[config.mk]
export PLATFORM = asap7
export DESIGN_NAME = pingpong_mem_ctrl
export DESIGN_NICKNAME = d
export VERILOG_FILES = /design/src/rtl/pingpong_pkg.sv /design/src/rtl/pingpong_mem_ctrl_blk_counter.sv /design/src/rtl/pingpong_mem_ctrl.sv
export SDC_FILE = /design/constraint.sdc
export NUM_CORES = 1
export LEC_CHECK = 0
export BUFFER_PORTS_ARGS = -buffer_cell BUFx4_ASAP7_75t_R
export CAP_MARGIN = 20
export CORE_UTILIZATION = 55
export CORNER = WC
export DETAILED_ROUTE_END_ITERATION = 12
export HOLD_SLACK_MARGIN = 3.0
export PLACE_DENSITY = 0.86
export SLEW_MARGIN = 0
export SYNTH_ARGS = -nofsm -noshare
export SYNTH_HDL_FRONTEND = slang
export SYNTH_SLANG_ARGS = --single-unit
[constraint.sdc]
# times in ps, capacitances in fF
create_clock -name clk -period 1620 [get_ports clk]
set_input_delay 243 -clock clk [delete_from_list [all_inputs] [get_ports clk]]
set_output_delay 243 -clock clk [all_outputs]
set_load 2 [all_outputs]
[src/rtl/pingpong_pkg.sv]
// Shared types for the ping-pong buffer sequencer.
//   mem_mode_e : 2-bit code consumed by the memory enable decoder
//   state_e    : sequencer states
package pingpong_pkg;

  typedef enum logic [1:0] {
    MODE_IDLE = 2'b00,  // all blocks disabled
    MODE_FILL = 2'b01,  // deserializer -> block1 only
    MODE_PING = 2'b10,  // deserializer -> block2, block1 -> serializer
    MODE_PONG = 2'b11   // deserializer -> block1, block2 -> serializer
  } mem_mode_e;

  typedef enum logic [2:0] {
    ST_IDLE  = 3'd0,
    ST_FILL  = 3'd1,
    ST_PING  = 3'd2,
    ST_PONG  = 3'd3,
    ST_DRAIN = 3'd4
  } state_e;

endpackage

[src/rtl/pingpong_mem_ctrl_blk_counter.sv]
// Saturating 0..limit block counter with synchronous clear.
//   clk, rst_n : clock, async active-low reset
//   clr        : clear to 0 (wins over inc)
//   inc        : advance by one while below limit
//   limit      : terminal count
//   cnt        : current count (registered)
//   done_c     : cnt has reached limit (combinational)
module blk_counter #(
  parameter int unsigned W = 11
) (
  input  logic         clk,
  input  logic         rst_n,
  input  logic         clr,
  input  logic         inc,
  input  logic [W-1:0] limit,
  output logic [W-1:0] cnt,
  output logic         done_c
);

  assign done_c = (cnt >= limit);

  // Count register; increments are ignored once the limit is reached.
  always_ff @(posedge clk or negedge rst_n) begin
    if (!rst_n) begin
      cnt <= '0;
    end else if (clr) begin
      cnt <= '0;
    end else if (inc && !done_c) begin
      cnt <= cnt + W'(1);
    end
  end

endmodule

[src/rtl/pingpong_mem_ctrl.sv]
// Ping-pong buffer sequencer between deserializer and serializer.
//   clk, rst_n   : clock, async active-low reset
//   start, stop  : stream control pulses
//   deser_valid / deser_ready : write-side handshake (deser_ready from state)
//   ser_ready / ser_valid     : read-side handshake (ser_valid = rd_en + 1 cycle)
//   mem_mode     : block-role code for the enable decoder (registered)
//   wr_en, rd_en : memory strobes (combinational from registered state)
//   wr_addr, rd_addr : block addresses (counter bits, registered)
//   busy         : not idle (registered)
module pingpong_mem_ctrl
  import pingpong_pkg::*;
#(
  parameter int unsigned DEPTH  = 1024,
  parameter int unsigned ADDR_W = $clog2(DEPTH)
) (
  input  logic              clk,
  input  logic              rst_n,
  input  logic              start,
  input  logic              stop,
  input  logic              deser_valid,
  output logic              deser_ready,
  input  logic              ser_ready,
  output logic              ser_valid,
  output logic [1:0]        mem_mode,
  output logic              wr_en,
  output logic              rd_en,
  output logic [ADDR_W-1:0] wr_addr,
  output logic [ADDR_W-1:0] rd_addr,
  output logic              busy
);

  localparam int unsigned CNT_W = ADDR_W + 1;
  localparam logic [CNT_W-1:0] DEPTH_CNT = CNT_W'(DEPTH);

  state_e           state_q;
  mem_mode_e        mode_q;
  logic             busy_q;
  logic             ser_valid_q;
  logic             stop_pend_q;
  logic [CNT_W-1:0] last_len_q;

  state_e           next_state_c;
  mem_mode_e        next_mode_c;
  logic             move_c;
  logic             writing_c;
  logic             reading_c;
  logic [CNT_W-1:0] rd_len_c;

  logic [CNT_W-1:0] wr_cnt;
  logic [CNT_W-1:0] rd_cnt;
  logic             wr_done_c;
  logic             rd_done_c;

  assign writing_c = (state_q == ST_FILL) || (state_q == ST_PING) || (state_q == ST_PONG);
  assign reading_c = (state_q == ST_PING) || (state_q == ST_PONG) || (state_q == ST_DRAIN);
  assign rd_len_c  = (state_q == ST_DRAIN) ? last_len_q : DEPTH_CNT;

  assign deser_ready = writing_c && !wr_done_c && !stop_pend_q;
  assign wr_en       = deser_valid && deser_ready;
  assign rd_en       = ser_ready && reading_c && !rd_done_c;

  assign wr_addr   = wr_cnt[ADDR_W-1:0];
  assign rd_addr   = rd_cnt[ADDR_W-1:0];
  assign mem_mode  = mode_q;
  assign busy      = busy_q;
  assign ser_valid = ser_valid_q;

  // Write-side counter; cleared on every state change.
  blk_counter #(.W(CNT_W)) u_wr_cnt (
    .clk    (clk),
    .rst_n  (rst_n),
    .clr    (move_c),
    .inc    (wr_en),
    .limit  (DEPTH_CNT),
    .cnt    (wr_cnt),
    .done_c (wr_done_c)
  );

  // Read-side counter; limit shrinks to the partial length in DRAIN.
  blk_counter #(.W(CNT_W)) u_rd_cnt (
    .clk    (clk),
    .rst_n  (rst_n),
    .clr    (move_c),
    .inc    (rd_en),
    .limit  (rd_len_c),
    .cnt    (rd_cnt),
    .done_c (rd_done_c)
  );

  // Transition decode. A pending stop overrides the normal swap: once the
  // read side is done the just-written block is drained (or skipped if empty).
  always_comb begin
    next_state_c = state_q;
    next_mode_c  = mode_q;
    move_c       = 1'b0;
    unique case (state_q)
      ST_IDLE: begin
        if (start) begin
          next_state_c = ST_FILL;
          next_mode_c  = MODE_FILL;
          move_c       = 1'b1;
        end
      end
      ST_FILL: begin
        if (stop_pend_q) begin
          move_c       = 1'b1;
          next_state_c = (wr_cnt == CNT_W'(0)) ? ST_IDLE : ST_DRAIN;
          next_mode_c  = (wr_cnt == CNT_W'(0)) ? MODE_IDLE : MODE_PING;
        end else if (wr_done_c) begin
          move_c       = 1'b1;
          next_state_c = ST_PING;
          next_mode_c  = MODE_PING;
        end
      end
      ST_PING: begin
        if (stop_pend_q) begin
          if (rd_done_c) begin
            move_c       = 1'b1;
            next_state_c = (wr_cnt == CNT_W'(0)) ? ST_IDLE : ST_DRAIN;
            next_mode_c  = (wr_cnt == CNT_W'(0)) ? MODE_IDLE : MODE_PONG;
          end
        end else if (wr_done_c && rd_done_c) begin
          move_c       = 1'b1;
          next_state_c = ST_PONG;
          next_mode_c  = MODE_PONG;
        end
      end
      ST_PONG: begin
        if (stop_pend_q) begin
          if (rd_done_c) begin
            move_c       = 1'b1;
            next_state_c = (wr_cnt == CNT_W'(0)) ? ST_IDLE : ST_DRAIN;
            next_mode_c  = (wr_cnt == CNT_W'(0)) ? MODE_IDLE : MODE_PING;
          end
        end else if (wr_done_c && rd_done_c) begin
          move_c       = 1'b1;
          next_state_c = ST_PING;
          next_mode_c  = MODE_PING;
        end
      end
      ST_DRAIN: begin
        if (rd_done_c) begin
          move_c       = 1'b1;
          next_state_c = ST_IDLE;
          next_mode_c  = MODE_IDLE;
        end
      end
      default: begin
        move_c       = 1'b1;
        next_state_c = ST_IDLE;
        next_mode_c  = MODE_IDLE;
      end
    endcase
  end

  // State and registered outputs.
  always_ff @(posedge clk or negedge rst_n) begin
    if (!rst_n) begin
      state_q     <= ST_IDLE;
      mode_q      <= MODE_IDLE;
      busy_q      <= 1'b0;
      ser_valid_q <= 1'b0;
      stop_pend_q <= 1'b0;
      last_len_q  <= '0;
    end else begin
      state_q     <= next_state_c;
      mode_q      <= next_mode_c;
      busy_q      <= (next_state_c != ST_IDLE);
      ser_valid_q <= rd_en;
      // Write counter is frozen while stop is pending, so it is the partial length.
      if (next_state_c == ST_IDLE) begin
        last_len_q <= '0;
      end else if (move_c && (next_state_c == ST_DRAIN)) begin
        last_len_q <= wr_cnt;
      end
      // stop is ignored in IDLE, including when it coincides with start.
      if (next_state_c == ST_IDLE) begin
        stop_pend_q <= 1'b0;
      end else if (stop && (state_q != ST_IDLE)) begin
        stop_pend_q <= 1'b1;
      end
    end
  end

endmodule

==> results of run 1 <==
cell type report:
class	count	area (µm²)	share of cell area, %
Clock buffer	6	0.437	1.09
Clock inverter	2	0.175	0.438
Inverter	40	1.75	4.38
Multi-Input combinational cell	140	15.3	38.3
Sequential cell	41	15.5	38.9
Tap cell	58	1.69	4.23
Tie cell	41	1.79	4.49
Timing Repair Buffer	32	3.27	8.18
Yosys cell counts, types with 7 or more instances:
| cell type | n | area [µm²] |
|---|---|---|
| NAND2x1_ASAP7_75t_R | 11 | 0.962 |
| NOR2x1_ASAP7_75t_R | 8 | 0.700 |
| BUFx2_ASAP7_75t_R | 27 | 1.97 |
| INVx1_ASAP7_75t_R | 40 | 1.75 |
| OR4x1_ASAP7_75t_R | 9 | 0.919 |
| OR3x1_ASAP7_75t_R | 8 | 0.700 |
| AND2x2_ASAP7_75t_R | 11 | 0.962 |
| OAI22x1_ASAP7_75t_R | 13 | 1.90 |
| AND3x1_ASAP7_75t_R | 13 | 1.14 |
| DFFASRHQNx1_ASAP7_75t_R | 41 | 15.5 |
| BUFx6f_ASAP7_75t_R | 7 | 1.02 |
| OAI21x1_ASAP7_75t_R | 12 | 1.40 |
registers in the layout, indices dropped and copies added (netlist names):
register,cells
busy,1
last_len_q,11
mem_mode,2
ser_valid,1
state_q,3
stop_pend_q,1
u_rd_cnt.cnt,11
u_wr_cnt.cnt,11
power groups by stage:
stage,Sequential [mW],Combinational (mW),Clock (mW)
2_1_floorplan,0.0189,0.0267,0
3_3_place_gp,0.0208,0.0281,0
3_5_place_dp,0.0208,0.0282,0
4_1_cts,0.0203,0.0282,0.0114
5_1_grt,0.0206,0.0296,0.0120
6_report,0.0203,0.0281,0.0113
cell families (layout without fill, tap and decap cells):
| group | count (synthesis) | after routing |
|---|---|---|
| compound gates | 59 | 59 |
| xor+xnor | 7 | 7 |
| fa+ha+maj | 1 | 1 |
| buf+inv | 75 | 80 |
| flops | 41 | 41 |
| other cells | 1 | 41 |
| simple gates | 73 | 73 |
worst paths after layout:
check | cells after the start | endpoint
worst max-delay path | 7 | rd_en
worst min-delay path | 1 | mem_mode[1]
worst max register to register | 8 | u_rd_cnt.cnt[4]
worst min register to register | 1 | mem_mode[1]
max in group asynchronous | 1 | u_rd_cnt.cnt[1]
min in group asynchronous | 1 | u_wr_cnt.cnt[5]
critical path, delay by kind of cell, from the launching register on:
family | cells | cell delay (ps)
AO/OA/AOI/OAI | 2 | 116
buffers and inverters | 1 | 46
flip-flops | 1 | 152
AND/OR/NAND/NOR | 4 | 204
layer usage:
metal / wire length [µm] / global-route usage (%) / vias to the layer above
M7: 0 / 0 / -
M1: - / - / 898
M5: 17 / 2.20 / 0
M4: 58 / 2.19 / 18
M6: 0 / 0 / 0
M2: 219 / 17.0 / 1304
M3: 308 / 16.0 / 142
==> flow_summary.rst, run 1 <==
.. list-table::
   :header-rows: 1

   * - Metric
     - Value
   * - Area fraction in and, or, nand and nor cells after synthesis
     - about a fifth
   * - Clock Tree Buf Depth
     - 2
   * - Combinational share of power
     - 47.1%
   * - Post-Syn Area
     - about 36 µm²
   * - Final core utilization
     - a little under two thirds
   * - Number of port buffers
     - 32
   * - Number of buffers created by CTS
     - 5
   * - Slowest cell on the critical path
     - DFFASRHQNx1_ASAP7_75t_R
   * - # rows
     - 29
   * - Total power of the final layout
     - between 50 and 60 µW
   * - Final global-route overflow total
     - 0
   * - Kind of capture point of the worst setup path
     - output pin
   * - Antenna cells
     - 0
   * - Count of cells resized by post-cts repair
     - 0
   * - Area Growth Syn to Fin
     - 11.9%
   * - Critical Path Source
     - state_q[0]
   * - Result of the run
     - complete, no violations
   * - Final weighted congestion in routability-driven placement
     - ~0.61
   * - Area of the die
     - about 100 µm²
   * - Die H
     - between 10 and 15 µm
   * - TritonCTS sink count
     - between 40 and 50
   * - Total Routing Usage GR
     - under 10%
   * - Vias in the first global route
     - between 2000 and 2500
   * - Slew Limit Headroom
     - 14.5%
   * - Share of power burned in the clock network
     - 18.9%
   * - Via/cell ratio
     - 6.56
   * - Worst path most repeated cell
     - AO32x1_ASAP7_75t_R
   * - Adder and majority gate portion of the synthesized area
     - less than 1%
   * - Number of buffers inserted for hold repair after clock tree synthesis
     - 0
   * - Antenna Violating Nets Remaining
     - 0
   * - Worst path setup slack after routing
     - just under 800 ps
   * - # setup viols final
     - 0
   * - Sequential share of power
     - 34.0%
   * - Root buf cell
     - BUFx2_ASAP7_75t_R
   * - Hold Crit Start
     - mem_mode[1]
   * - First-pass GRT wire length
     - about 1000 µm
   * - Share of the clock period used by the worst path
     - 52.1%
   * - Total Neg Setup Slack
     - 0 ps
   * - Critical Path Start Type
     - flop
   * - Net switching power of the design
     - between 20 and 30 µW
   * - Final cell count without fillers
     - 360
   * - Final worst hold slack
     - approximately 80 ps
   * - Register area share after synthesis
     - between 40% and 50%
   * - Hold Fails Final Rpt
     - 0
   * - Placed wire-length estimate
     - between 400 and 500 µm
   * - Distinct cells, synth
     - 32
   * - Final min period
     - between 800 and 900 ps
   * - Data required, critical path
     - 1377 ps
   * - Path category of the worst min-delay check
     - reg -> reg
   * - Area fraction in compound gates after synthesis
     - 20.5%
   * - Setup repair after global routing missed its margin
     - false
   * - Post-detailed-routing wire length
     - about 600 µm
   * - Most used DFF post-synth
     - DFFASRHQNx1_ASAP7_75t_R
   * - Max Cap Viol
     - 0
   * - Remaining design rule violation count
     - 0
   * - Setup bufs post-CTS
     - 0
   * - Initial core utilization
     - 57.1%
   * - Number of vias after detailed routing
     - between 2000 and 2500
   * - I/O Pins
     - 33
   * - Worst vdd ir
     - between 0.0004 and 0.0005 V
   * - Startpoint of the worst register-to-register path
     - state_q[0]
   * - Starting DRC count in detailed routing
     - 36
   * - H-tree level count
     - 2
   * - Standby leakage power
     - between 400 and 500 nW
   * - Number of pins exceeding their max-slew limit in the final report
     - 0
   * - Maximum cell stage delay along the critical path
     - between 150 and 200 ps
   * - CTS tree
     - done
   * - Xor/xnor share of the synthesized area
     - approximately 3.1%
   * - Category of the most critical setup path
     - reg -> out
   * - Share of flip-flops with an asynchronous set or reset after synthesis
     - 100%
   * - Share of cells above drive strength 1
     - about a quarter
   * - Cell-internal power
     - 32.0 µW
   * - Worst R2R Setup Slack
     - roughly 900 ps
   * - Critical path data arrival time
     - approximately 600 ps
   * - Horizontal extent of the die
     - 10.1 µm
   * - Count of placed standard cells including taps
     - between 300 and 400
   * - Routed wire per std cell
     - ~1.7 µm
   * - Placement Cell Area
     - about 39 µm²
   * - Switching portion of total power
     - between 40% and 50%
   * - Post-route cell area
     - between 30 and 40 µm²
   * - Net count of the finished layout
     - 307
   * - Maximum number of pins on one net before global-route repair
     - between 40 and 50
   * - Setup skew after layout
     - between 7 and 8 ps
   * - Insertion delay of the later-clocked pin in the worst-skew pair
     - a little over 80 ps
   * - Count of synthesis-stage warnings from yosys
     - 1
   * - Worst path cell trace
     - NAND2x2 -> OR2x2 -> OR5x1 -> AO32x1 -> AO32x1 -> AND3x1 -> BUFx4
   * - Highest clock rate
     - roughly 1.2 GHz
   * - CP Max Fanout
     - 9
   * - Mean instance size in the synthesized netlist
     - between 0.1 and 0.15 µm²
   * - Worst-path clk slew
     - about 60 ps
   * - Mapped Cells
     - 257
   * - Commonest non-fill, non-tap cells in the layout
     - DFFASRHQNx1_ASAP7_75t_R, TIEHIx1_ASAP7_75t_R, INVx1_ASAP7_75t_R
   * - Cell area power density
     - between 1000 and 1500 mW/mm²
   * - Placeable core region
     - 62.6 µm²
   * - Post-place setup slack
     - ~900 ps
   * - Total of flip-flops plus latches after synthesis
     - 41
   * - First-pass DRT Iterations
     - 3
   * - Fillers
     - between 300 and 400
   * - Slew @ Worst Pin
     - 274 ps
   * - Combinational family with the most area after synthesis
     - compound AO/OA/AOI/OAI gates
(Power assumes the default switching activity.)
==> inputs of run 2 (changes only) <==
--- a/config.mk
+++ b/config.mk
@@ -7,11 +7,11 @@
 export LEC_CHECK = 0
 export BUFFER_PORTS_ARGS = -buffer_cell BUFx4_ASAP7_75t_R
 export CAP_MARGIN = 20
-export CORE_UTILIZATION = 55
+export CORE_UTILIZATION = 53
 export CORNER = WC
 export DETAILED_ROUTE_END_ITERATION = 12
 export HOLD_SLACK_MARGIN = 3.0
-export PLACE_DENSITY = 0.86
+export PLACE_DENSITY = 0.87
 export SLEW_MARGIN = 0
 export SYNTH_ARGS = -nofsm -noshare
 export SYNTH_HDL_FRONTEND = slang
==> constraint.sdc (replaced) <==
# times in ps, capacitances in fF
create_clock -name clk -period 720 [get_ports clk]
set_input_delay 108 -clock clk [delete_from_list [all_inputs] [get_ports clk]]
set_output_delay 108 -clock clk [all_outputs]
set_load 2 [all_outputs]
==> flow_summary.rst, run 2 (synthesis results as in run 1) <==
.. list-table::
   :header-rows: 1

   * - Metric
     - Value
   * - Result of the run
     - complete, no violations
   * - Remaining design rule violation count
     - 0
   * - Worst R2R Setup Slack
     - 73 ps
   * - TritonCTS sink count
     - 41
   * - # setup viols final
     - 0
   * - Path category of the worst min-delay check
     - in -> async
   * - CP Max Fanout
     - 7
   * - CTS tree
     - done
   * - Worst R2R Path Depth
     - 8
   * - Setup skew after layout
     - between 10 and 15 ps
   * - Routed wire per std cell
     - between 1.5 and 2 µm
   * - Cell area power density
     - between 3000 and 4000 mW/mm²
   * - Hold Fails Final Rpt
     - 0
   * - Die H
     - about 10 µm
   * - Setup bufs post-CTS
     - 0
   * - Worst-path clk slew
     - about 60 ps
   * - Endpoint of the most critical register-to-register path
     - busy
   * - Footprint of the flip-flops and latches
     - 15.5 µm²
   * - Number of port buffers
     - 32
   * - Critical Path Start Type
     - flop
   * - Total Neg Setup Slack
     - 0 ps
   * - Count of cells resized by post-cts repair
     - 0
   * - Worst path cell trace
     - NAND2x2 -> OR2x2 -> OR5x1 -> AO32x1 -> AO32x1 -> AND3x1 -> BUFx4
   * - M4 wirelength from detailed routing
     - a little under 60 µm
   * - Number of pins exceeding their max-slew limit in the final report
     - 0
   * - Root buf cell
     - BUFx2_ASAP7_75t_R
   * - Multi-input combinational cell area
     - about 15 µm²
   * - Insertion delay of the later-clocked pin in the worst-skew pair
     - around 85 ps
   * - Starting DRC count in detailed routing
     - 95
   * - Maximum number of pins on one net before global-route repair
     - 42
   * - Wire length on M3
     - 333 µm
   * - Routed length on M2
     - ~230 µm
   * - Worst path most repeated cell
     - AO32x1_ASAP7_75t_R
   * - # rows
     - 30
   * - Worst path setup slack after routing
     - between 50 and 60 ps
   * - Placeable core region
     - around 66 µm²
   * - Commonest non-fill, non-tap cells in the layout
     - DFFASRHQNx1_ASAP7_75t_R, TIEHIx1_ASAP7_75t_R, INVx1_ASAP7_75t_R
   * - Clock Tree Buf Depth
     - 2
   * - First-pass GRT wire length
     - approximately 1.1 mm
   * - Startpoint of the worst register-to-register path
     - state_q[1]
   * - Critical path data arrival time
     - 554 ps
   * - Share of the clock period used by the worst path
     - 91.9%
   * - Setup repair after global routing missed its margin
     - false
   * - Highest clock rate
     - between 1.5 and 2 GHz
   * - Final weighted congestion in routability-driven placement
     - 0.561
   * - Placed wire-length estimate
     - around 480 µm
   * - Slowest cell on the critical path
     - DFFASRHQNx1_ASAP7_75t_R
   * - Worst vdd ir
     - around 0.0012 V
   * - Vias in the first global route
     - about 2300
   * - Via/cell ratio
     - between 6 and 7
   * - Post-detailed-routing wire length
     - between 600 and 700 µm
   * - Fillers
     - 335
   * - Final global-route overflow total
     - 0
   * - Max Cap Viol
     - 0
   * - Share of cells above drive strength 1
     - approximately 27%
   * - Number of buffers inserted for hold repair after clock tree synthesis
     - 0
   * - Final min period
     - 662 ps
   * - Standby leakage power
     - 480 nW
   * - Number of vias after detailed routing
     - approximately 2500
   * - Number of buffers created by CTS
     - 5
   * - First-pass DRT Iterations
     - 4
   * - Total Routing Usage GR
     - 8.08%
   * - Category of the most critical setup path
     - reg -> out
   * - Antenna cells
     - 0
   * - Critical Path Source
     - state_q[1]
   * - I/O Pins
     - 33
   * - H-tree level count
     - 2
   * - Antenna Violating Nets Remaining
     - 0
   * - Data required, critical path
     - 612 ps
   * - Critical path depth
     - 7
   * - Initial core utilization
     - 54.1%
   * - Kind of capture point of the worst setup path
     - output pin
   * - Area Growth Syn to Fin
     - 13.6%
   * - Slew Limit Headroom
     - between 10% and 20%
   * - Largest registers ranked by flip-flop count
     - last_len_q x11, u_rd_cnt.cnt x11, u_wr_cnt.cnt x11
   * - Post-place setup slack
     - between 80 and 90 ps
   * - Maximum cell stage delay along the critical path
     - 113 ps
   * - Horizontal extent of the die
     - roughly 10 µm
   * - Net count of the finished layout
     - ~310
   * - Slew @ Worst Pin
     - 274 ps
   * - Area of the die
     - around 100 µm²
   * - Kind of cell with the highest combined delay on the critical path
     - simple AND/OR/NAND/NOR gates
   * - Buffering stage count on the worst path with inverters included
     - 1
run 2: cell types whose count changed in the layout (fill, tap and decap cells not counted), sizes merged:
cell and delta:
BUF +6
run 2: worst max-delay path by stage:
stage | end | slack [ps]
after floorplan | u_rd_cnt.cnt[4] | 116
after global placement | mem_mode[0] | 91
after detailed placement | mem_mode[0] | 82
after CTS | rd_en | 59
after global routing | rd_en | 35
final | rd_en | 58
run 2: worst reg2reg max path, stage delays in order, from the launching register on:
cell,delay [ps]
DFFASRHQNx1_ASAP7_75t_R,113
NAND2x2_ASAP7_75t_R,31
OR2x2_ASAP7_75t_R,50
OR5x1_ASAP7_75t_R,73
AO32x1_ASAP7_75t_R,45
AO32x1_ASAP7_75t_R,70
NAND2x1_ASAP7_75t_R,69
OAI21x1_ASAP7_75t_R,111
NAND2x1_ASAP7_75t_R,54
run 2: routing by layer:
layer / GRT usage, % / part of all wire [%] / vias up
M7: 0 / 0 / -
M6: 0 / 0 / 0
M5: 2.13 / 3.7 / 0
M4: 2.52 / 9.0 / 27
M3: 16.6 / 52 / 152
M2: 18.2 / 35 / 1367
M1: - / - / 910
run 2: power breakdown:
part           internal (mW)  total [mW]  switching, mW
sequential            0.0387      0.0426        0.00381
clock                 0.0111      0.0294         0.0182
combinational         0.0273      0.0691         0.0413
total                 0.0772       0.141         0.0634
run 2: cell type report:
class / instances / area share [%]
inverter: 40 / 4.31
multi-input combinational: 140 / 37.7
clock inverter: 2 / 0.360
timing repair buffer: 38 / 9.13
tap: 60 / 4.31
clock buffer: 6 / 1.40
tie: 41 / 4.42
sequential: 41 / 38.3
run 2: through the flow:
| stage | utilization [%] | instances | power [mW] | cell area [µm²] | hold WS (ps) |
|---|---|---|---|---|---|
| floorplan | - | 297 | 0.102 | 37.5 | 79.1 |
| global placement | 60.3 | 360 | 0.112 | 39.8 | 83.3 |
| finish | 61.4 | 368 | 0.141 | 40.5 | 39.9 |
| global route | 61.4 | 368 | 0.146 | 40.5 | 41.4 |
| CTS | 61.4 | 368 | 0.141 | 40.5 | 42.4 |
| detailed placement | 60.3 | 360 | 0.112 | 39.8 | 84.2 |
==> inputs of run 3 (changes only) <==
--- a/config.mk
+++ b/config.mk
@@ -7,12 +7,13 @@
 export LEC_CHECK = 0
 export BUFFER_PORTS_ARGS = -buffer_cell BUFx4_ASAP7_75t_R
 export CAP_MARGIN = 20
-export CORE_UTILIZATION = 53
+export CORE_UTILIZATION = 54
 export CORNER = WC
 export DETAILED_ROUTE_END_ITERATION = 12
 export HOLD_SLACK_MARGIN = 3.0
-export PLACE_DENSITY = 0.87
-export SLEW_MARGIN = 0
+export PLACE_DENSITY = 0.88
 export SYNTH_ARGS = -nofsm -noshare
 export SYNTH_HDL_FRONTEND = slang
+export SYNTH_HIERARCHICAL = 1
+export SYNTH_MINIMUM_KEEP_SIZE = 0
 export SYNTH_SLANG_ARGS = --single-unit
==> constraint.sdc (replaced) <==
# times in ps, capacitances in fF
create_clock -name clk -period 720 [get_ports clk]
set_input_delay 108 -clock clk [delete_from_list [all_inputs] [get_ports clk]]
set_output_delay 108 -clock clk [all_outputs]
set_load 5 [all_outputs]
==> flow_summary.rst, run 3 <==
.. list-table::
   :header-rows: 1

   * - Metric
     - Value
   * - Largest registers ranked by flip-flop count
     - last_len_q x11, u_rd_cnt/cnt x11, u_wr_cnt/cnt x11
   * - H-tree level count
     - 2
   * - CTS tree
     - done
   * - Category of the most critical setup path
     - reg -> reg
   * - Net count of the finished layout
     - around 430
   * - TritonCTS sink count
     - 41
   * - Cell area power density
     - around 2300 mW/mm²
   * - Maximum number of pins on one net before global-route repair
     - 42
   * - Root buf cell
     - BUFx2_ASAP7_75t_R
   * - Distinct cells, synth
     - a little over 40
   * - Vias in the first global route
     - 3063
   * - Cell type contributing the most total cell area after synthesis
     - DFFASRHQNx1_ASAP7_75t_R
   * - Max Cap Viol
     - 0
   * - Setup skew after layout
     - roughly 8.5 ps
   * - Horizontal extent of the die
     - ~11 µm
   * - Number of port buffers
     - 32
   * - M4 wirelength from detailed routing
     - 83 µm
   * - Share of flip-flops with an asynchronous set or reset after synthesis
     - 100%
   * - Number of vias after detailed routing
     - about 3300
   * - Most frequent cells after synthesis
     - INVx1_ASAP7_75t_R, DFFASRHQNx1_ASAP7_75t_R, AND2x2_ASAP7_75t_R
   * - Final global-route overflow total
     - 0
   * - Die H
     - between 10 and 15 µm
   * - Initial core utilization
     - between 50% and 60%
   * - Area Growth Syn to Fin
     - 22.9%
   * - # rows
     - 32
   * - Total of flip-flops plus latches after synthesis
     - between 40 and 50
   * - Number of pins exceeding their max-slew limit in the final report
     - 0
   * - Kind of capture point of the worst setup path
     - flop
   * - Number of buffers inserted for hold repair after clock tree synthesis
     - 0
   * - Insertion delay of the later-clocked pin in the worst-skew pair
     - about 80 ps
   * - Routed wire per std cell
     - approximately 1.7 µm
   * - Final weighted congestion in routability-driven placement
     - 0.602
   * - Worst R2R Setup Slack
     - -44 ps
   * - Share of cells above drive strength 1
     - between 30% and 40%
   * - Most used DFF post-synth
     - DFFASRHQNx1_ASAP7_75t_R
   * - Fillers
     - around 380
   * - Via/cell ratio
     - 6.67
   * - Path category of the worst min-delay check
     - in -> async
   * - Count of placed standard cells including taps
     - about 460
   * - Final min period
     - 764 ps
   * - Worst path setup slack after routing
     - -43.6 ps
   * - Area of the die
     - around 120 µm²
   * - Wire length on M3
     - between 400 and 500 µm
   * - Setup repair after global routing missed its margin
     - true
   * - Placeable core region
     - between 70 and 80 µm²
   * - Slew @ Worst Pin
     - 151 ps
   * - First-pass DRT Iterations
     - 4
   * - Data required, critical path
     - between 700 and 800 ps
   * - Highest clock rate
     - between 1 and 1.5 GHz
   * - Total power of the final layout
     - 120 µW
   * - Antenna Violating Nets Remaining
     - 0
   * - Clock Tree Buf Depth
     - 2
   * - Violations in the final reports
     - negative setup slack
   * - Post-place setup slack
     - -13.3 ps
   * - Post-detailed-routing wire length
     - roughly 860 µm
   * - Routed length on M2
     - between 200 and 300 µm
   * - Dominant cell by count in the synthesized netlist
     - INVx1_ASAP7_75t_R
   * - Count of synthesis-stage warnings from yosys
     - 34
   * - Placed wire-length estimate
     - a little over 600 µm
   * - # setup viols final
     - 38
   * - Mapped Cells
     - approximately 320
   * - Critical path data arrival time
     - between 800 and 900 ps
   * - Total Routing Usage GR
     - under 10%
   * - Total Neg Setup Slack
     - -1164 ps
   * - Number of buffers created by CTS
     - 5
   * - Commonest non-fill, non-tap cells in the layout
     - INVx1_ASAP7_75t_R, TIEHIx1_ASAP7_75t_R, DFFASRHQNx1_ASAP7_75t_R
   * - Starting DRC count in detailed routing
     - 55
   * - I/O Pins
     - 33
   * - First-pass GRT wire length
     - about 1.4 mm
   * - Mean instance size in the synthesized netlist
     - between 0.1 and 0.15 µm²
   * - Most common cell after layout, fill and taps aside
     - INVx1_ASAP7_75t_R
   * - Final cell count without fillers
     - 492
   * - Worst-path clk slew
     - roughly 55 ps
   * - Remaining design rule violation count
     - 0
   * - Top post-synthesis cells by area
     - DFFASRHQNx1_ASAP7_75t_R, INVx1_ASAP7_75t_R, AND2x2_ASAP7_75t_R
   * - Worst vdd ir
     - just over 0.0009 V
   * - CP Max Fanout
     - 7
   * - Hold Fails Final Rpt
     - 0
   * - Share of the clock period used by the worst path
     - 106%
   * - Post-Syn Area
     - around 42 µm²
   * - Antenna cells
     - 0
   * - Standby leakage power
     - ~660 nW
   * - Critical Path Start Type
     - flop
   * - Top-area cell type share of the netlist area
     - 36.9%
   * - Slew Limit Headroom
     - between 50% and 60%
   * - Register area share after synthesis
     - 36.9%
   * - Result of the run
     - finished, violations left
   * - Final core utilization
     - about two thirds
-- run 3: cell types whose count changed after synthesis, moves of 9 or more --
cell	delta
OAI21x1_ASAP7_75t_R	-9
OAI22x1_ASAP7_75t_R	-12
AO21x1_ASAP7_75t_R	+17
AND3x1_ASAP7_75t_R	+10
BUFx2_ASAP7_75t_R	-17
INVx1_ASAP7_75t_R	+9
AND2x2_ASAP7_75t_R	+13
-- run 3: kinds of logic (layout without fill, tap and decap cells) --
logic type	Yosys count	count (layout)	share of synthesized area, %
compound gates	66	67	17.4
flops	41	41	36.9
buf+inv	73	117	10.6
fa+ha+maj	6	6	1.87
simple gates	121	123	28.0
other cells	4	62	0.416
xor+xnor	12	12	4.85
-- run 3: worst max-delay path, stage by stage (launching register included) --
cell                     delay, ps
DFFASRHQNx1_ASAP7_75t_R        113
NAND2x2_ASAP7_75t_R             33
BUFx3_ASAP7_75t_R               37
OR3x1_ASAP7_75t_R               55
XNOR2x1_ASAP7_75t_R             40
OR4x1_ASAP7_75t_R               65
OR4x1_ASAP7_75t_R               62
AND2x4_ASAP7_75t_R              36
NAND2x2_ASAP7_75t_R             20
INVx2_ASAP7_75t_R               14
BUFx2_ASAP7_75t_R               31
BUFx3_ASAP7_75t_R               27
AO32x1_ASAP7_75t_R              45
AO221x1_ASAP7_75t_R             55
INVx3_ASAP7_75t_R               39
BUFx6f_ASAP7_75t_R              39
AOI21x1_ASAP7_75t_R             13
OA21x2_ASAP7_75t_R              32
-- run 3: where the power goes --
| part | internal (mW) | leakage (nW) | switching, mW |
|---|---|---|---|
| Clock | 0.0103 | 8.96 | 0.0165 |
| Combinational | 0.0231 | 567 | 0.0234 |
| Sequential | 0.0403 | 83.2 | 0.00548 |
| Total | 0.0737 | 659 | 0.0454 |
-- run 3: area by class of cell --
class / instances / area [µm²] / area share (%)
Inverter: 51 / 2.39 / 4.62
Tap cell: 64 / 1.87 / 3.61
Sequential cell: 41 / 15.5 / 30.1
Timing Repair Buffer: 58 / 5.57 / 10.8
Clock buffer: 7 / 0.612 / 1.18
Tie cell: 62 / 2.71 / 5.24
Multi-Input combinational cell: 208 / 22.9 / 44.3
Timing Repair inverter: 1 / 0.0875 / 0.169
-- run 3: worst paths after layout --
| check | to | from | depth (start not counted) |
|---|---|---|---|
| worst max-delay path | u_wr_cnt/cnt[0] | state_q[0] | 17 |
| worst min-delay path | u_wr_cnt/cnt[5] | rst_n | 1 |
| worst max register to register | u_wr_cnt/cnt[0] | state_q[0] | 17 |
| worst min register to register | last_len_q[5] | last_len_q[5] | 2 |
| max in group asynchronous | busy | rst_n | 1 |
| min in group clk | state_q[0] | start | 2 |
-- run 3: stage by stage --
stage / hold WS (ps) / instance area (µm²)
3_5_place_dp: 102 / 48.4
6_report: 47.8 / 51.7
4_1_cts: 49.4 / 50.7
2_1_floorplan: 79.8 / 45.1
5_1_grt: 46.7 / 51.7
3_3_place_gp: 101 / 48.4
-- run 3: metal layers --
layer / up-vias / share of wire [%] / track usage [%]
M1: 1225 / - / -
M2: 1782 / 32 / 18.6
M3: 241 / 55 / 20.5
M4: 32 / 9.7 / 1.95
M5: 0 / 3.0 / 2.72
M6: 0 / 0 / 0
M7: - / 0 / 0
-- run 3: timing repair --
item	CTS	global route
cloned	2	2
gates resized for setup	12	11
pin swaps	10	22
setup endpoints to repair	28	39
setup buffers	12	7
